<file path="src/rtl/midi_pkg.sv">
// Shared MIDI constants, message classes and scheduler FSM states.
package midi_pkg;

  // Status nibbles (upper four bits of the status byte)
  localparam logic [3:0] STS_NOTE_OFF     = 4'h8;
  localparam logic [3:0] STS_NOTE_ON      = 4'h9;
  localparam logic [3:0] STS_CTRL         = 4'hB;

  // Controller number for "all notes off"
  localparam logic [6:0] CC_ALL_NOTES_OFF = 7'd123;

  typedef enum logic [1:0] {
    MSG_IGNORE   = 2'd0,
    MSG_NOTE_ON  = 2'd1,
    MSG_NOTE_OFF = 2'd2,
    MSG_ALL_OFF  = 2'd3
  } msg_class_t;

  typedef enum logic [2:0] {
    S_IDLE   = 3'd0,
    S_DECODE = 3'd1,
    S_SCAN   = 3'd2,
    S_APPLY  = 3'd3,
    S_DONE   = 3'd4
  } state_t;

  // Map one assembled channel message to the action the scheduler takes.
  // Anything malformed (running-status data byte in the status slot, data
  // bytes with bit7 set) or addressed to another channel is ignored.
  function automatic msg_class_t classify(input logic [7:0] status,
                                          input logic [7:0] d1,
                                          input logic [7:0] d2,
                                          input logic [3:0] channel,
                                          input logic       omni);
    msg_class_t c;
    c = MSG_IGNORE;
    if (status[7] && !d1[7] && !d2[7] && (omni || (status[3:0] == channel))) begin
      case (status[7:4])
        STS_NOTE_ON:  c = (d2[6:0] != 7'd0) ? MSG_NOTE_ON : MSG_NOTE_OFF;
        STS_NOTE_OFF: c = MSG_NOTE_OFF;
        STS_CTRL:     c = (d1[6:0] == CC_ALL_NOTES_OFF) ? MSG_ALL_OFF : MSG_IGNORE;
        default:      c = MSG_IGNORE;
      endcase
    end
    return c;
  endfunction

endpackage

</file>
<file path="src/rtl/midi_voice_slot.sv">
// One synth voice: gate, note, velocity and a saturating age counter.
// Assign has priority over release and age tick; only gated voices age.
module midi_voice_slot
  import midi_pkg::*;
#(
  parameter int AGE_W = 8
) (
  input  logic             clk,
  input  logic             rst_n,
  input  logic             assign_en,
  input  logic             release_en,
  input  logic             age_tick,
  input  logic [6:0]       note_in,
  input  logic [6:0]       vel_in,
  output logic             gate,
  output logic [6:0]       note,
  output logic [6:0]       vel,
  output logic [AGE_W-1:0] age
);

  // Age increments until all ones, then sticks there.
  function automatic logic [AGE_W-1:0] age_sat_inc(input logic [AGE_W-1:0] a);
    return (&a) ? a : a + 1'b1;
  endfunction

  // Voice registers: (re)assign, release, or age the held note
  always_ff @(posedge clk or negedge rst_n) begin
    if (!rst_n) begin
      gate <= 1'b0;
      note <= 7'd0;
      vel  <= 7'd0;
      age  <= '0;
    end else if (assign_en) begin
      gate <= 1'b1;
      note <= note_in;
      vel  <= vel_in;
      age  <= '0;
    end else begin
      if (release_en) begin
        gate <= 1'b0;
      end
      if (age_tick && gate) begin
        age <= age_sat_inc(age);
      end
    end
  end

endmodule

</file>
<file path="src/rtl/midi_voice_alloc.sv">
// Polyphonic voice scheduler: takes assembled MIDI channel messages and
// assigns notes to NUM_VOICES slots (match, then free, then oldest steal).
// Fixed latency: DECODE, NUM_VOICES SCAN cycles, APPLY, DONE.
module midi_voice_alloc
  import midi_pkg::*;
#(
  parameter int         NUM_VOICES = 4,
  parameter logic [3:0] CHANNEL    = 4'd0,
  parameter bit         OMNI       = 1'b0,
  parameter int         AGE_W      = 8
) (
  input  logic                    clk,
  input  logic                    rst_n,
  input  logic                    msg_valid,
  input  logic [7:0]              msg_status,
  input  logic [7:0]              msg_data1,
  input  logic [7:0]              msg_data2,
  output logic                    busy,
  output logic                    msg_drop,
  output logic                    upd,
  output logic [NUM_VOICES-1:0]   voice_gate,
  output logic [NUM_VOICES-1:0]   voice_trig,
  output logic [7*NUM_VOICES-1:0] voice_note,
  output logic [7*NUM_VOICES-1:0] voice_vel
);

  localparam int                IDX_W    = $clog2(NUM_VOICES);
  localparam logic [IDX_W-1:0]  LAST_IDX = IDX_W'(NUM_VOICES - 1);

  state_t           state;
  state_t           state_nx;
  msg_class_t       cls_q;

  logic [7:0]       status_q;
  logic [7:0]       data1_q;
  logic [7:0]       data2_q;

  logic [IDX_W-1:0] scan_idx;
  logic             match_found;
  logic [IDX_W-1:0] match_idx;
  logic             free_found;
  logic [IDX_W-1:0] free_idx;
  logic [IDX_W-1:0] old_idx;
  logic [AGE_W-1:0] old_age;
  logic [IDX_W-1:0] tgt_idx;

  logic             cur_gate;
  logic [6:0]       cur_note;
  logic [AGE_W-1:0] cur_age;

  logic             apply_on;
  logic             apply_off;
  logic             apply_all;

  logic [NUM_VOICES-1:0] assign_en;
  logic [NUM_VOICES-1:0] release_en;
  logic [NUM_VOICES-1:0] age_tick;
  logic [6:0]            note_a [NUM_VOICES];
  logic [6:0]            vel_a  [NUM_VOICES];
  logic [AGE_W-1:0]      age_a  [NUM_VOICES];

  // Next-state: fixed-length walk through the scan
  always_comb begin
    state_nx = state;
    case (state)
      S_IDLE:   if (msg_valid) state_nx = S_DECODE;
      S_DECODE: state_nx = S_SCAN;
      S_SCAN:   if (scan_idx == LAST_IDX) state_nx = S_APPLY;
      S_APPLY:  state_nx = S_DONE;
      S_DONE:   state_nx = S_IDLE;
      default:  state_nx = S_IDLE;
    endcase
  end

  // Message byte capture on acceptance; payload only, never reset
  always_ff @(posedge clk) begin
    if (state == S_IDLE && msg_valid) begin
      status_q <= msg_status;
      data1_q  <= msg_data1;
      data2_q  <= msg_data2;
    end
  end

  // Voice currently under inspection by the scan
  always_comb begin
    cur_gate = voice_gate[scan_idx];
    cur_note = note_a[scan_idx];
    cur_age  = age_a[scan_idx];
  end

  // FSM, handshake outputs and scan trackers
  always_ff @(posedge clk or negedge rst_n) begin
    if (!rst_n) begin
      state       <= S_IDLE;
      cls_q       <= MSG_IGNORE;
      busy        <= 1'b0;
      msg_drop    <= 1'b0;
      upd         <= 1'b0;
      voice_trig  <= '0;
      scan_idx    <= '0;
      match_found <= 1'b0;
      match_idx   <= '0;
      free_found  <= 1'b0;
      free_idx    <= '0;
      old_idx     <= '0;
      old_age     <= '0;
    end else begin
      state      <= state_nx;
      busy       <= (state_nx != S_IDLE);
      msg_drop   <= msg_valid && (state != S_IDLE);
      upd        <= (state == S_APPLY);
      voice_trig <= assign_en;

      if (state == S_DECODE) begin
        cls_q       <= classify(status_q, data1_q, data2_q, CHANNEL, OMNI);
        scan_idx    <= '0;
        match_found <= 1'b0;
        match_idx   <= '0;
        free_found  <= 1'b0;
        free_idx    <= '0;
        old_idx     <= '0;
        old_age     <= '0;
      end

      if (state == S_SCAN) begin
        scan_idx <= scan_idx + 1'b1;
        if (!match_found && cur_gate && (cur_note == data1_q[6:0])) begin
          match_found <= 1'b1;
          match_idx   <= scan_idx;
        end
        if (!free_found && !cur_gate) begin
          free_found <= 1'b1;
          free_idx   <= scan_idx;
        end
        // Strict compare keeps the lowest index on equal ages
        if ((scan_idx == '0) || (cur_age > old_age)) begin
          old_idx <= scan_idx;
          old_age <= cur_age;
        end
      end
    end
  end

  // Note-on target: re-strike a matching voice, else a free one, else steal
  always_comb begin
    tgt_idx = old_idx;
    if (match_found) begin
      tgt_idx = match_idx;
    end else if (free_found) begin
      tgt_idx = free_idx;
    end
  end

  assign apply_on  = (state == S_APPLY) && (cls_q == MSG_NOTE_ON);
  assign apply_off = (state == S_APPLY) && (cls_q == MSG_NOTE_OFF) && match_found;
  assign apply_all = (state == S_APPLY) && (cls_q == MSG_ALL_OFF);

  for (genvar i = 0; i < NUM_VOICES; i++) begin : g_voice
    assign assign_en[i]  = apply_on && (tgt_idx == IDX_W'(i));
    assign release_en[i] = apply_all || (apply_off && (match_idx == IDX_W'(i)));
    assign age_tick[i]   = apply_on && (tgt_idx != IDX_W'(i));

    midi_voice_slot #(
      .AGE_W (AGE_W)
    ) u_slot (
      .clk        (clk),
      .rst_n      (rst_n),
      .assign_en  (assign_en[i]),
      .release_en (release_en[i]),
      .age_tick   (age_tick[i]),
      .note_in    (data1_q[6:0]),
      .vel_in     (data2_q[6:0]),
      .gate       (voice_gate[i]),
      .note       (note_a[i]),
      .vel        (vel_a[i]),
      .age        (age_a[i])
    );

    assign voice_note[7*i +: 7] = note_a[i];
    assign voice_vel[7*i +: 7]  = vel_a[i];
  end

endmodule

</file>
<file path="config.mk">
export PLATFORM = ihp-sg13g2
export DESIGN_NAME = midi_voice_alloc
export DESIGN_NICKNAME = d
export VERILOG_FILES = /design/src/rtl/midi_pkg.sv /design/src/rtl/midi_voice_slot.sv /design/src/rtl/midi_voice_alloc.sv
export SDC_FILE = /design/constraint.sdc
export NUM_CORES = 1
export LEC_CHECK = 0
export BUFFER_PORTS_ARGS = -buffer_cell sg13g2_buf_2
export CORE_ASPECT_RATIO = 1.1
export CORE_MARGIN = 30
export CORE_UTILIZATION = 30
export CTS_BUF_LIST = sg13g2_buf_16
export CTS_CLUSTER_SIZE = 4
export DETAILED_ROUTE_END_ITERATION = 16
export HOLD_SLACK_MARGIN = 0.05
export SLEW_MARGIN = 10
export SYNTH_ARGS = -nofsm -noshare
export SYNTH_HDL_FRONTEND = slang
export SYNTH_HIERARCHICAL = 1
export SYNTH_SLANG_ARGS = --single-unit
</file>
<file path="constraint.sdc">
create_clock -name clk -period 4.1 [get_ports clk]
set_clock_uncertainty 0.1 [all_clocks]
set_input_delay 0.41 -clock clk [delete_from_list [all_inputs] [get_ports clk]]
set_output_delay 0.41 -clock clk [all_outputs]
set_load 0.02 [all_outputs]
</file>
<file path="ihp-sg13g2_excerpts/config.mk">
# Some lines of ihp-sg13g2/config.mk
# A value set with ?= is a default, which the design's own settings replace.
export DONT_USE_CELLS += \
sg13g2_lgcp_1 \
sg13g2_sighold \
sg13g2_slgcp_1 \
sg13g2_dfrbp_2
export CORE_MARGIN ?= 17.5
export PLACE_DENSITY ?= 0.65
export MIN_ROUTING_LAYER    ?= Metal2
export MAX_ROUTING_LAYER    ?= Metal5
</file>
<file path="ihp-sg13g2_excerpts/tech.lef">
# Some lines of ihp-sg13g2/lef/sg13g2_tech.lef
LAYER Metal1
  TYPE ROUTING ;
  DIRECTION HORIZONTAL ;
  PITCH 0.42 ;
  WIDTH 0.16 ;
END Metal1
LAYER Metal2
  TYPE ROUTING ;
  DIRECTION VERTICAL ;
  PITCH 0.48 ;
  WIDTH 0.20 ;
END Metal2
LAYER Metal3
  TYPE ROUTING ;
  DIRECTION HORIZONTAL ;
  PITCH 0.42 ;
  WIDTH 0.20 ;
END Metal3
LAYER Metal4
  TYPE ROUTING ;
  DIRECTION VERTICAL ;
  PITCH 0.48 ;
  WIDTH 0.20 ;
END Metal4
LAYER Metal5
  TYPE ROUTING ;
  DIRECTION HORIZONTAL ;
  PITCH 0.42 ;
  WIDTH 0.20 ;
END Metal5
# Some lines of ihp-sg13g2/lef/sg13g2_stdcell.lef
SITE CoreSite
  CLASS CORE ;
  SIZE 0.48 BY 3.78 ;
END CoreSite
</file>
<file path="ihp-sg13g2_excerpts/setRC.tcl">
# Some lines of ihp-sg13g2/setRC.tcl
# kohm/um and pF/um, for estimates until the routed wires are extracted.
set_layer_rc -layer Metal2 -resistance 2.53519E-03 -capacitance 1.69121E-04
set_layer_rc -layer Metal3 -resistance 1.54329E-03 -capacitance 1.82832E-04
set_layer_rc -layer Metal4 -resistance 6.31424E-04 -capacitance 1.66454E-04
set_layer_rc -layer Metal5 -resistance 6.84051E-04 -capacitance 8.57431E-05
set_wire_rc -signal -resistance 2.07259E-03 -capacitance 1.73072E-04
set_wire_rc -clock -resistance 2.48603E-03 -capacitance 1.44812E-04
</file>
<file path="ihp-sg13g2_excerpts/cells.lib">
/* An excerpt, not the whole library; the values are those that the flow read. Cells: for some kinds
   of gate, the type with the most instances after synthesis of run 1. It also covers part of the
   worst setup path after synthesis of run 1. Delay tables are given for some arcs of that path.
   Other cells, attributes and tables are omitted. */
/* ihp-sg13g2/lib/sg13g2_stdcell_typ_1p20V_25C.lib */
library (sg13g2_stdcell_typ_1p20V_25C) {
  delay_model : table_lookup;
  capacitive_load_unit (1,pf);
  leakage_power_unit : "1pW";
  time_unit : "1ns";
  voltage_unit : "1V";
  nom_temperature : 25;
  nom_voltage : 1.2;
  operating_conditions (sg13g2_stdcell_typ_1p20V_25C) {
    process : 1;
    temperature : 25;
    voltage : 1.2;
  }
  lu_table_template (TIMING_DELAY_7x7ds1) {
    variable_1 : input_net_transition;
    variable_2 : total_output_net_capacitance;
  }
  cell (sg13g2_buf_8) {
    area : 23.5872;
    pin (X) {
      direction : "output";
      function : "A";
      timing () {
        related_pin : "A";
        timing_sense : positive_unate;
        timing_type : combinational;
        cell_rise (TIMING_DELAY_7x7ds1) {
          index_1 ("0.0186, 0.0966, 0.174, 0.3294, 0.6408, 1.263, 2.5074");
          index_2 ("0.001, 0.1872, 0.312, 0.5184, 0.864, 1.44, 2.4");
          values ( \
            "0.0558704, 0.128711, 0.172578, 0.244419, 0.365035, 0.565099, 0.898737", \
            "0.0936785, 0.167695, 0.211413, 0.283443, 0.403843, 0.604508, 0.938082", \
            "0.118276, 0.194256, 0.23788, 0.309986, 0.430223, 0.630608, 0.964049", \
            "0.153844, 0.234287, 0.277558, 0.348997, 0.468887, 0.668695, 1.00243", \
            "0.202884, 0.292883, 0.335451, 0.406911, 0.526009, 0.725633, 1.05896", \
            "0.269509, 0.377137, 0.419155, 0.489546, 0.608051, 0.806617, 1.13888", \
            "0.359444, 0.487487, 0.536873, 0.606497, 0.725066, 0.923544, 1.25452" \
          );
        }
      }
    }
    pin (A) {
      direction : "input";
      capacitance : 0.00856578;
    }
  }
  cell (sg13g2_dfrbpq_1) {
    area : 48.9888;
    cell_leakage_power : 510.516;
    pin (Q) {
      direction : "output";
      function : "IQ";
    }
    pin (CLK) {
      direction : "input";
      capacitance : 0.00276968;
    }
    pin (D) {
      direction : "input";
      capacitance : 0.00141962;
    }
    pin (RESET_B) {
      direction : "input";
      capacitance : 0.00508666;
    }
    ff (IQ,IQN) {
      clear : "RESET_B'";
      clocked_on : "CLK";
      next_state : "D";
    }
  }
  cell (sg13g2_inv_1) {
    area : 5.4432;
    cell_leakage_power : 63.0032;
    pin (Y) {
      direction : "output";
      function : "!(A)";
    }
    pin (A) {
      direction : "input";
      capacitance : 0.00286745;
    }
  }
  cell (sg13g2_mux2_1) {
    area : 18.144;
    cell_leakage_power : 246.339;
    pin (X) {
      direction : "output";
      function : "(!S*A0)+(S*A1)";
    }
    pin (A0) {
      direction : "input";
      capacitance : 0.00278055;
    }
    pin (A1) {
      direction : "input";
      capacitance : 0.00288461;
    }
    pin (S) {
      direction : "input";
      capacitance : 0.00505031;
    }
  }
  cell (sg13g2_nor2_1) {
    area : 7.2576;
    cell_leakage_power : 82.9235;
    pin (Y) {
      direction : "output";
      function : "!(A+B)";
    }
    pin (A) {
      direction : "input";
      capacitance : 0.00304068;
    }
    pin (B) {
      direction : "input";
      capacitance : 0.00291906;
    }
  }
  cell (sg13g2_o21ai_1) {
    area : 9.072;
    cell_leakage_power : 126.64;
    pin (Y) {
      direction : "output";
      function : "!((A1+A2)*B1)";
      timing () {
        related_pin : "A2";
        timing_sense : negative_unate;
        timing_type : combinational;
        cell_fall (TIMING_DELAY_7x7ds1) {
          index_1 ("0.0186, 0.0966, 0.174, 0.3294, 0.6408, 1.263, 2.5074");
          index_2 ("0.001, 0.0234, 0.039, 0.0648, 0.108, 0.18, 0.3");
          values ( \
            "0.0393224, 0.133673, 0.19786, 0.304057, 0.481726, 0.777599, 1.27088", \
            "0.0625656, 0.168741, 0.233757, 0.340186, 0.518086, 0.81456, 1.30742", \
            "0.0752713, 0.197652, 0.26575, 0.373535, 0.551716, 0.848064, 1.34173", \
            "0.0903018, 0.244209, 0.320506, 0.435625, 0.617644, 0.914489, 1.40805", \
            "0.105905, 0.314431, 0.408094, 0.540585, 0.739224, 1.04678, 1.54334", \
            "0.119384, 0.412472, 0.536391, 0.703169, 0.938571, 1.28172, 1.80436", \
            "0.127418, 0.532428, 0.707497, 0.935265, 1.23622, 1.65535, 2.25106" \
          );
        }
      }
    }
    pin (A1) {
      direction : "input";
      capacitance : 0.00337155;
    }
    pin (A2) {
      direction : "input";
      capacitance : 0.0033406;
    }
    pin (B1) {
      direction : "input";
      capacitance : 0.00320963;
    }
  }
}
</file>
# Cells and area after synthesis of run 1, for the excerpt's cell types
# synth_cell_usage
cell,count,area_um2
dfrbpq_1,145,7103.4
mux2_1,94,1705.5
nor2_1,52,377.4
inv_1,42,228.6
o21ai_1,30,272.2
buf_8,2,47.2
types not in the excerpt (24),249,3002.8
all cells,614,12737.0

# Worst setup path after synthesis of run 1, arc by arc
# OpenSTA, ideal clock, no wires.
# synth_path_start
kind,register to register
launch_clock_arrival_ns,0.0000
# synth_arcs
cell,pins,edges,in_slew_ns,output_load_pF,cell_delay_ns
dfrbpq_1,CLK->Q,rise->rise,0.0000,0.0173,0.1948
buf_16,A->X,rise->rise,0.0798,0.0519,0.0957
buf_16,A->X,rise->rise,0.0295,0.0717,0.0753
mux4_1,S0->X,rise->fall,0.0321,0.0110,0.2376
a22oi_1,A2->Y,fall->rise,0.0628,0.0090,0.1257
nand4_1,A->Y,rise->fall,0.1176,0.0054,0.1256
nor3_2,C->Y,fall->rise,0.1097,0.0259,0.1894
or3_1,B->X,rise->rise,0.2023,0.0089,0.1577
a21o_1,A1->X,rise->rise,0.0517,0.0087,0.1203
buf_8,A->X,rise->rise,0.0513,0.0282,0.0824
o21ai_1,A2->Y,rise->fall,0.0289,0.0014,0.0442
# synth_path_end
arrival_time_ns,1.4489
t_required_ns,3.8754
slack_ns,2.4265

==> results.py, run 1 <==
metrics = {
    "global_route": {
        "grt.overflow.total": 0,
        "track_usage_pct": 5.01,
        "grt_antenna_before_repair": 0,
        "grt_max_degree": 17,
        "grt_pass1_wl_mm": 40.4,
        "grt_pass1_vias": 5447,
    },
    "die": {
        "initial_utilization_pct": 30.2,
        "rows": 57,
        "io_pins": 94,
        "fp.dieW_um": 256,
        "die_area_um2": 70800,
        "die_h_um": 276,
        "fp.coreArea_um2": 42200,
        "tap-cell-count": 0,
    },
    "synthesis": {
        "netlist_area_um2": 12700,
        "synth_cell_types": 30,
        "avgSynthCellArea_um2": 20.7,
        "ys_seq_elements": 145,
        "synth_flop_cell": "dfrbpq_1",
        "synth_cells": 614,
        "yosysSeqAreaShare_pct": 55.8,
        "ys_warn_count": 7,
    },
    "detailed_routing": {
        "dr_total_vias": 5089,
        "drtIter0Drc": 166,
        "dr_wl_metal3_mm": 11.4,
        "dr_wl_metal4_um": 497,
        "drt_wl_total_mm": 26.2,
        "dr.pass1.iters": 4,
        "metal2_length_mm": 14.3,
        "wire_per_inst_um": 32.2,
        "vias_per_cell": 6.25,
        "drc": 0,
        "ant_nets": 0,
    },
    "worst_setup_path": {
        "worstSetupPathType": "reg -> reg",
        "crit_path_end_kind": "register",
        "cp-start-kind": "register",
        "critical_path_required_ns": 4.15,
        "rr_worst_depth": 9,
        "path_max_fanout": 8,
        "arrival_ns": 2.37,
    },
    "timing": {
        "drv_fanout": 1,
        "fin_setup_tns_ns": 0,
        "layout_min_cycle_time_ns": 2.32,
        "setup_viol": 0,
        "grt_setup_unrepaired": "no",
        "timing.hold.ws_ns": 0.192,
        "max_freq_mhz": 432,
        "slew_viol_final": 0,
        "post-route-period-util_pct": 56.5,
        "slew_headroom_pct": 72.9,
        "tightest_slew_ns": 0.681,
        "finalHoldViolations": 0,
    },
    "clock_network": {
        "post_cts_resized": 0,
        "htreeDepth": 5,
        "clk_latency_ns": 0.29,
        "cts_sinks": 145,
        "clock-root-buffer": "buf_16",
        "cts_buffers": 49,
        "clk_pin_slew_ns": 0.02,
        "postCtsSetupRepairBufs": 0,
        "hold_buffers": 0,
        "clockBufferDepth": 3,
        "cts_tree": "done",
    },
    "finish": {
        "fillCellCount": 2562,
        "drive_gt1_share_pct": 17.6,
        "antenna_cells": 0,
        "nNetsFinal": 828,
        "syn_to_final_growth_pct": 26.3,
    },
    "power_and_ir_drop": {
        "powerDensity_nw_per_um2": 320,
        "p_leak_nw": 1750,
        "vdd_drop_max_mv": 3.66,
    },
    "run": {
        "maxCapViolations": 0,
    },
    "outcome": {
        "status": "complete, but fails checks",
        "violations": "fanout limit",
    },
    "placement": {
        "dp_hpwl_mm": 20.3,
        "gp_congestion": 0.514,
        "port_buffers": 93,
    },
    "worst_hold_path": {
        "holdCritPathClass": "in -> reg",
        "min_path_cells": 2,
    },
}
registers in the layout (all words and copies together) (netlist names), 2 cells and up:
signal and cells:
status_q 8, g_voice.u_slot/gate 4, match_idx 2, g_voice.u_slot/note 28
cls_q 2, voice_trig 4, old_idx 2, old_age 8
scan_idx 2, data2_q 8, g_voice.u_slot/age 32, g_voice.u_slot/vel 28
data1_q 8, state 3, free_idx 2
through the flow:
stage / cell area (µm²) / utilization [%] / total power (W) / cells / worst slack (ns)
floorplan: 12900 / - / 0.00269 / 637 / 2.43
global placement: 13800 / 32.6 / 0.00281 / 750 / 1.86
detailed placement: 13800 / 32.6 / 0.00282 / 750 / 1.78
CTS: 16100 / 38.1 / 0.00517 / 814 / 1.77
global route: 16100 / 38.1 / 0.00530 / 814 / 1.58
finish: 16100 / 38.1 / 0.00515 / 814 / 1.78
final cells by class:
type,count,area [µm²],share of cell area (%)
clock inverter,15,81.6,0.508
clock buffer,49,2220,13.8
tie,24,174,1.08
multi-input combinational,399,5090,31.6
timing repair buffer,140,1180,7.37
sequential,145,7100,44.2
inverter,42,229,1.42
cell families (layout without fill, tap and decap cells):
family                 count (synthesis)  in the layout  share of synthesized area (%)
AND/OR/NAND/NOR                      197            197                           13.8
flip-flops                           145            145                           55.8
multiplexers                         110            110                           18.2
AO/OA/AOI/OAI                         77             77                           6.20
buffers and inverters                 69            246                           4.25
XOR/XNOR                              15             15                           1.71
other                                  1             24                         0.0570
path summary, 6_finish.rpt:
| path | from | end | slack (ns) |
|---|---|---|---|
| worst max-delay path | scan_idx[1] | old_age[5] | 1.78 |
| worst min-delay path | msg_valid | msg_drop | 0.19 |
| worst max register to register | scan_idx[1] | old_age[5] | 1.78 |
| worst min register to register | free_idx[1] | free_idx[1] | 0.19 |
| max in group asynchronous | rst_n | g_voice[3].u_slot/age[6] | 2.68 |
| min in group asynchronous | rst_n | g_voice[3].u_slot/note[3] | 0.22 |
cells in the mapped netlist (3+ instances only):
library cell / instances / area (µm²)
dfrbpq_1: 145 / 7100
nor2b_1: 13 / 118
nor2_1: 52 / 377
buf_1: 22 / 160
mux2_1: 94 / 1710
nand2b_1: 6 / 54.4
xnor2_1: 12 / 174
or3_1: 3 / 38.1
a21o_1: 9 / 114
a221oi_1: 10 / 145
nand2_1: 27 / 196
o21ai_1: 30 / 272
mux4_1: 16 / 610
nand3b_1: 5 / 63.5
xor2_1: 3 / 43.5
and2_1: 20 / 181
and3_1: 9 / 114
or2_1: 4 / 36.3
inv_1: 42 / 229
nand3_1: 5 / 45.4
nor3_1: 24 / 218
nand4_1: 16 / 174
a21oi_1: 26 / 236
nor4_1: 12 / 131
worst max-delay path, stage by stage, from the launching register on:
cell and delay, ns:
dfrbpq_1 0.28, buf_1 0.21, buf_1 0.26, mux4_1 0.34, nor3_1 0.11, nor4_1 0.08, nand2b_1 0.10, a221oi_1 0.45
a221oi_1 0.19, o21ai_1 0.06
per-layer routing:
metal / global-route usage [%] / up-vias / share of wire [%]
Metal1: - / 2677 / -
Metal2: 12.6 / 2323 / 55
Metal3: 7.92 / 87 / 43
Metal4: 0 / 2 / 1.9
Metal5: 0 / - / 0.076
layout by cell type (no fill, tap or decap), types with 4 or more instances in the layout:
| master | synthesis | layout |
|---|---|---|
| a21o_1 | 9 | 9 |
| a21oi_1 | 26 | 26 |
| a221oi_1 | 10 | 10 |
| and2_1 | 20 | 20 |
| and3_1 | 9 | 9 |
| buf_1 | 22 | 47 |
| buf_16 | 2 | 49 |
| buf_2 | 0 | 93 |
| dfrbpq_1 | 145 | 145 |
| inv_1 | 42 | 57 |
| mux2_1 | 94 | 94 |
| mux4_1 | 16 | 16 |
| nand2_1 | 27 | 27 |
| nand2b_1 | 6 | 6 |
| nand3_1 | 5 | 5 |
| nand3b_1 | 5 | 5 |
| nand4_1 | 16 | 16 |
| nor2_1 | 52 | 52 |
| nor2b_1 | 13 | 13 |
| nor3_1 | 24 | 24 |
| nor4_1 | 12 | 12 |
| o21ai_1 | 30 | 30 |
| or2_1 | 4 | 4 |
| tiehi | 1 | 24 |
| xnor2_1 | 12 | 12 |
where the power goes:
part	internal (W)	switching [W]
Sequential	0.00214	0.000134
Combinational	0.000302	0.000228
Clock	0.00174	0.000600
Total	0.00418	0.000962
Note: power is estimated with default switching activity, not from simulation.
==> run 2, diff against run 1 <==
==> constraint.sdc (replaced) <==
create_clock -name clk -period 2.17 [get_ports clk]
set_clock_uncertainty 0.1 [all_clocks]
set_input_delay 0.217 -clock clk [delete_from_list [all_inputs] [get_ports clk]]
set_output_delay 0.217 -clock clk [all_outputs]
set_load 0.02 [all_outputs]
==> run 2 against run 1 <==
  * The run still ends with fanout limit unresolved
  * Power up 90%
  * Final area is 3.6% higher
  * Final cell count is 4.4% higher
  * Count of clock-buffer cells in the layout did not move
  * Sequential cell count unchanged
  * Maximum frequency increased by 16%
  * Global-route usage increased by 0.091 points
  * Core utilization is 1.4 points higher
  * Worst hold slack worse by 0.11 ns
  * Critical endpoint is now old_age[1]
==> results.py, run 2 (synthesized netlist as in run 1, its figures left out) <==
metrics = {
    "die": {
        "die_h_um": 276,
        "tap-cell-count": 0,
        "die_area_um2": 70800,
        "io_pins": 94,
        "initial_utilization_pct": 30.2,
        "fp.coreArea_um2": 42200,
        "rows": 57,
        "fp.dieW_um": 256,
    },
    "power_and_ir_drop": {
        "p_clk_share_pct": 45.3,
        "powerDensity_nw_per_um2": 588,
        "p_sw_share_pct": 18.9,
        "power.switching_w": 0.00186,
        "p_leak_nw": 1730,
        "combPwrFrac_pct": 11.0,
        "vdd_drop_max_mv": 6.75,
        "p_seq_share_pct": 43.7,
        "p_int_w": 0.00794,
    },
    "detailed_routing": {
        "drt_wl_total_mm": 27.3,
        "dr_wl_metal4_um": 827,
        "ant_nets": 0,
        "dr_total_vias": 5323,
        "metal2_length_mm": 15.1,
        "drc": 0,
        "wire_per_inst_um": 32.2,
        "dr.pass1.iters": 4,
        "vias_per_cell": 6.26,
        "drtIter0Drc": 216,
        "dr_wl_metal3_mm": 11.4,
    },
    "clock_network": {
        "clk_pin_slew_ns": 0.02,
        "cts_buffers": 49,
        "clock-root-buffer": "buf_16",
        "htreeDepth": 5,
        "clk_latency_ns": 0.29,
        "cts_tree": "done",
        "clockBufferDepth": 3,
        "post_cts_resized": 0,
        "cts_sinks": 145,
    },
    "timing": {
        "post-route-period-util_pct": 91.8,
        "tightest_slew_ns": 0.520,
        "grt_setup_unrepaired": "no",
        "fin_ws_ns": 0.178,
        "finalHoldViolations": 0,
        "slew_headroom_pct": 79.3,
        "slew_viol_final": 0,
        "drv_fanout": 1,
        "fin_setup_tns_ns": 0,
        "max_freq_mhz": 502,
        "layout_min_cycle_time_ns": 1.99,
        "setup_viol": 0,
    },
    "worst_setup_path": {
        "crit_path_end_kind": "register",
        "arrival_ns": 2.03,
        "worstSetupPathType": "reg -> reg",
        "reg2reg_from": "scan_idx[0]",
        "critical_path_required_ns": 2.21,
        "path_max_fanout": 8,
        "cp-start-kind": "register",
        "cp-startpoint": "scan_idx[0]",
    },
    "global_route": {
        "grt_pass1_wl_mm": 41.1,
        "track_usage_pct": 5.11,
        "grt_pass1_vias": 5532,
        "grt_max_degree": 17,
        "grt_antenna_before_repair": 0,
        "grt.overflow.total": 0,
    },
    "finish": {
        "largest-register": "g_voice.u_slot/age",
        "mostFrequentLayoutCells": "dfrbpq_1 (145), buf_2 (100), mux2_1 (94)",
        "largest_reg_flops": 32,
        "seqCellArea_um2": 7100,
        "drive_gt1_share_pct": 18.6,
        "multi_input_area_um2": 5090,
        "mostFrequentLayoutCell": "dfrbpq_1",
        "fillCellCount": 2508,
        "nNetsFinal": 864,
        "syn_to_final_growth_pct": 30.8,
        "antenna_cells": 0,
        "top_regs": "g_voice.u_slot/age (32), g_voice.u_slot/note (28), g_voice.u_slot/vel (28)",
    },
    "placement": {
        "gp_congestion": 0.513,
        "place_ws_ns": 0.212,
        "dp_hpwl_mm": 20.8,
        "port_buffers": 93,
    },
    "outcome": {
        "violations": "fanout limit",
        "status": "complete, but fails checks",
    },
    "run": {
        "maxCapViolations": 0,
    },
    "worst_hold_path": {
        "holdCritPathClass": "in -> async",
    },
}
-- run 2: changes by cell type in the layout (fill, tap and decap cells not counted), sizes merged --
cell,previous run,this run
buf,189,200
dlygate4sd3,0,25
-- run 2: final timing paths --
path / depth (start not counted) / end / slack [ns]
min in group clk: 2 / free_idx[1] / 0.19
worst min-delay path: 1 / g_voice[0].u_slot/note[2] / 0.08
worst min register to register: 2 / free_idx[1] / 0.19
worst max register to register: 8 / old_age[1] / 0.18
max in group asynchronous: 3 / free_idx[0] / 1.33
worst max-delay path: 8 / old_age[1] / 0.18
-- run 2: timing repair --
action | 4_1_cts | 5_1_grt
hold buffers | 25 | 0
setup buffers | 0 | 0
endpoints found under the hold margin | 26 | 0
-- run 2: power by group through the flow --
stage | registers [W] | logic, W | clock network, W
3_3_place_gp | 0.00431 | 0.00104 | 0
5_1_grt | 0.00432 | 0.00116 | 0.00460
2_1_floorplan | 0.00423 | 0.000852 | 0
4_1_cts | 0.00429 | 0.00108 | 0.00446
6_report | 0.00428 | 0.00107 | 0.00444
3_5_place_dp | 0.00432 | 0.00105 | 0
-- run 2: through the flow --
stage	total power, W	utilization, %	instance area (µm²)	std cells	hold slack (ns)
after detailed placement	0.00536	33.0	13900	761	0.192
after floorplan	0.00508	-	12900	637	0.170
final	0.00980	39.5	16700	850	0.0833
after global routing	0.0101	39.5	16700	850	0.0525
after CTS	0.00983	39.5	16700	850	0.0720
after global placement	0.00535	33.0	13900	761	0.185
-- run 2: area by class of cell --
class	count	area share, %
tie	24	1.05
inverter	42	1.37
multi-input combinational	399	30.5
timing repair buffer	176	10.6
sequential	145	42.6
clock inverter	15	0.490
clock buffer	49	13.3
-- run 2: metal layers --
layer	GRT usage, %	up-vias	part of all wire, %
Metal3	7.72	119	42
Metal5	0	-	0.12
Metal1	-	2738	-
Metal2	13.0	2463	55
Metal4	0.217	3	3.0
-- run 2: critical path, stage by stage, from the launching register on --
cell	delay [ns]
dfrbpq_1	0.20
buf_1	0.26
mux4_1	0.23
xnor2_1	0.14
nor4_1	0.27
nor4_1	0.12
or3_1	0.19
a21o_1	0.21
o21ai_1	0.12
==> run 3, diff against run 2 <==
--- a/config.mk
+++ b/config.mk
@@ -8,11 +8,12 @@
 export BUFFER_PORTS_ARGS = -buffer_cell sg13g2_buf_2
 export CORE_ASPECT_RATIO = 1.1
 export CORE_MARGIN = 30
-export CORE_UTILIZATION = 30
+export CORE_UTILIZATION = 58
 export CTS_BUF_LIST = sg13g2_buf_16
 export CTS_CLUSTER_SIZE = 4
 export DETAILED_ROUTE_END_ITERATION = 16
 export HOLD_SLACK_MARGIN = 0.05
+export PLACE_DENSITY = 0.82
 export SLEW_MARGIN = 10
 export SYNTH_ARGS = -nofsm -noshare
 export SYNTH_HDL_FRONTEND = slang
==> run 3 against run 2 <==
  * Setup slack lost 0.17 ns
  * Sequential cell count stayed put
  * Worst hold slack gained 0.016 ns
  * Non-clock buffer count increased by 2
  * Sequential share of layout area grew 0.062 points
  * Critical endpoint is now g_voice[1].u_slot/age[5]
  * Final cell count is 0.24% higher
  * Via count grew 31%
  * The flow still finishes with violations (fanout limit)
  * Die area decreased by 39%
==> results.py, run 3 (synthesized netlist as in run 1, its figures left out) <==
metrics = {
    "timing": {
        "timing.hold.ws_ns": 0.0992,
        "post-route-period-util_pct": 99.7,
        "slew_headroom_pct": 83.2,
        "setup_viol": 0,
        "slew_viol_final": 0,
        "drv_fanout": 1,
        "fin_ws_ns": 0.00717,
        "tightest_slew_ns": 0.420,
        "max_freq_mhz": 462,
        "layout_min_cycle_time_ns": 2.16,
        "finalHoldViolations": 0,
    },
    "worst_setup_path": {
        "critical_path_required_ns": 2.23,
        "cp-start-kind": "register",
        "rr_worst_depth": 9,
        "worstSetupPathType": "reg -> reg",
        "path_max_fanout": 6,
        "crit_path_end_kind": "register",
        "reg2reg_from": "state[0]",
        "arrival_ns": 2.22,
        "ff2ff_setup_slack_ns": 0.007,
        "reg2reg_to": "g_voice[1].u_slot/age[5]",
    },
    "finish": {
        "syn_to_final_growth_pct": 30.6,
        "mostFrequentLayoutCell": "dfrbpq_1",
        "mostFrequentLayoutCells": "dfrbpq_1 (144), buf_2 (98), mux2_1 (94)",
        "top_regs": "g_voice.u_slot/age (32), g_voice.u_slot/note (28), g_voice.u_slot/vel (28)",
        "largest_reg_flops": 32,
        "final_area_um2": 16600,
        "stdcell_count": 852,
        "nNetsFinal": 866,
        "fillCellCount": 686,
        "largest-register": "g_voice.u_slot/age",
        "drive_gt1_share_pct": 18.1,
        "antenna_cells": 0,
    },
    "detailed_routing": {
        "dr_total_vias": 6947,
        "dr.pass1.iters": 5,
        "drtIter0Drc": 991,
        "wire_per_inst_um": 46.3,
        "vias_per_cell": 8.15,
        "drt_wl_total_mm": 39.4,
        "drc": 0,
        "ant_nets": 0,
    },
    "clock_network": {
        "cts_tree": "done",
        "clk_pin_slew_ns": 0.02,
        "cts_buffers": 49,
        "htreeDepth": 5,
        "clk_latency_ns": 0.29,
        "clock-root-buffer": "buf_16",
        "cts_sinks": 145,
        "clockBufferDepth": 3,
    },
    "power_and_ir_drop": {
        "p_leak_nw": 504,
        "vdd_drop_max_mv": 6.65,
        "powerDensity_nw_per_um2": 608,
        "power_w": 0.0101,
    },
    "outcome": {
        "status": "complete, but fails checks",
        "violations": "fanout limit",
    },
    "global_route": {
        "grt.overflow.total": 0,
        "grt_pass1_wl_mm": 53.7,
        "grt_pass1_vias": 6521,
        "grt_antenna_before_repair": 0,
        "track_usage_pct": 11.3,
        "grt_max_degree": 17,
    },
    "die": {
        "rows": 41,
        "io_pins": 94,
        "fp.dieW_um": 201,
        "tap-cell-count": 0,
        "initial_utilization_pct": 58.4,
        "die_area_um2": 43400,
        "die_h_um": 215,
        "fp.coreArea_um2": 21800,
    },
    "placement": {
        "placed_area_um2": 13900,
        "place_ws_ns": 0.148,
        "place_inst": 761,
        "gp_congestion": 0.566,
        "port_buffers": 93,
        "dp_hpwl_mm": 20.7,
    },
    "run": {
        "maxCapViolations": 0,
    },
    "worst_hold_path": {
        "holdCritPathClass": "in -> async",
    },
}
## run 3: routing by layer
layer,track usage [%],vias to the layer above,routed length (µm)
Metal1,-,2745,-
Metal2,30.6,3495,19400
Metal3,14.7,703,14600
Metal4,1.90,4,5360
Metal5,0.0574,-,22
## run 3: through the flow
stage,setup TNS (ns),util (%)
floorplan,0,-
global placement,0,63.7
detailed placement,0,63.7
CTS,0,76.1
global route,-0.0180,76.3
finish,0,76.3
## run 3: critical path: stages, from the launching register on
cell and delay (ns):
dfrbpq_1 0.22, nor2b_1 0.19, and2_1 0.18, nand3b_1 0.14
buf_4 0.13, a21oi_1 0.14, and2_1 0.18, o21ai_1 0.23
nor3_1 0.29, mux2_1 0.23
## run 3: final cells by class
cell class | count | area [µm²] | share of cell area [%]
tie cells | 24 | 174 | 1.05
flip-flops and latches | 145 | 7110 | 42.7
multi-input cells | 399 | 5110 | 30.7
clock buffers | 49 | 2220 | 13.4
clock inverters | 15 | 81.6 | 0.491
repair buffers | 178 | 1720 | 10.3
inverters | 42 | 229 | 1.37
## run 3: how the worst max path moves through the flow
stage / start / to / cells past startpoint
after global placement: scan_idx[1] / old_age[3] / 8
final: state[0] / g_voice[1].u_slot/age[5] / 9
after CTS: scan_idx[1] / match_idx[1] / 8
after detailed placement: scan_idx[1] / old_age[6] / 8
after global routing: state[0] / g_voice[0].u_slot/age[4] / 10
after floorplan: scan_idx[1] / old_age[0] / 10
## run 3: repair_timing
item	CTS	global route
setup endpoints to repair	0	17
hold endpoints to repair	26	0
resized for setup	0	3
hold buffers	25	0
setup buffers	0	2
## run 3: power breakdown
group / total [W] / internal [W] / switching, W
clock: 0.00457 / 0.00329 / 0.00128
sequential: 0.00438 / 0.00405 / 0.000333
combinational: 0.00117 / 0.000600 / 0.000572
total: 0.0101 / 0.00794 / 0.00218
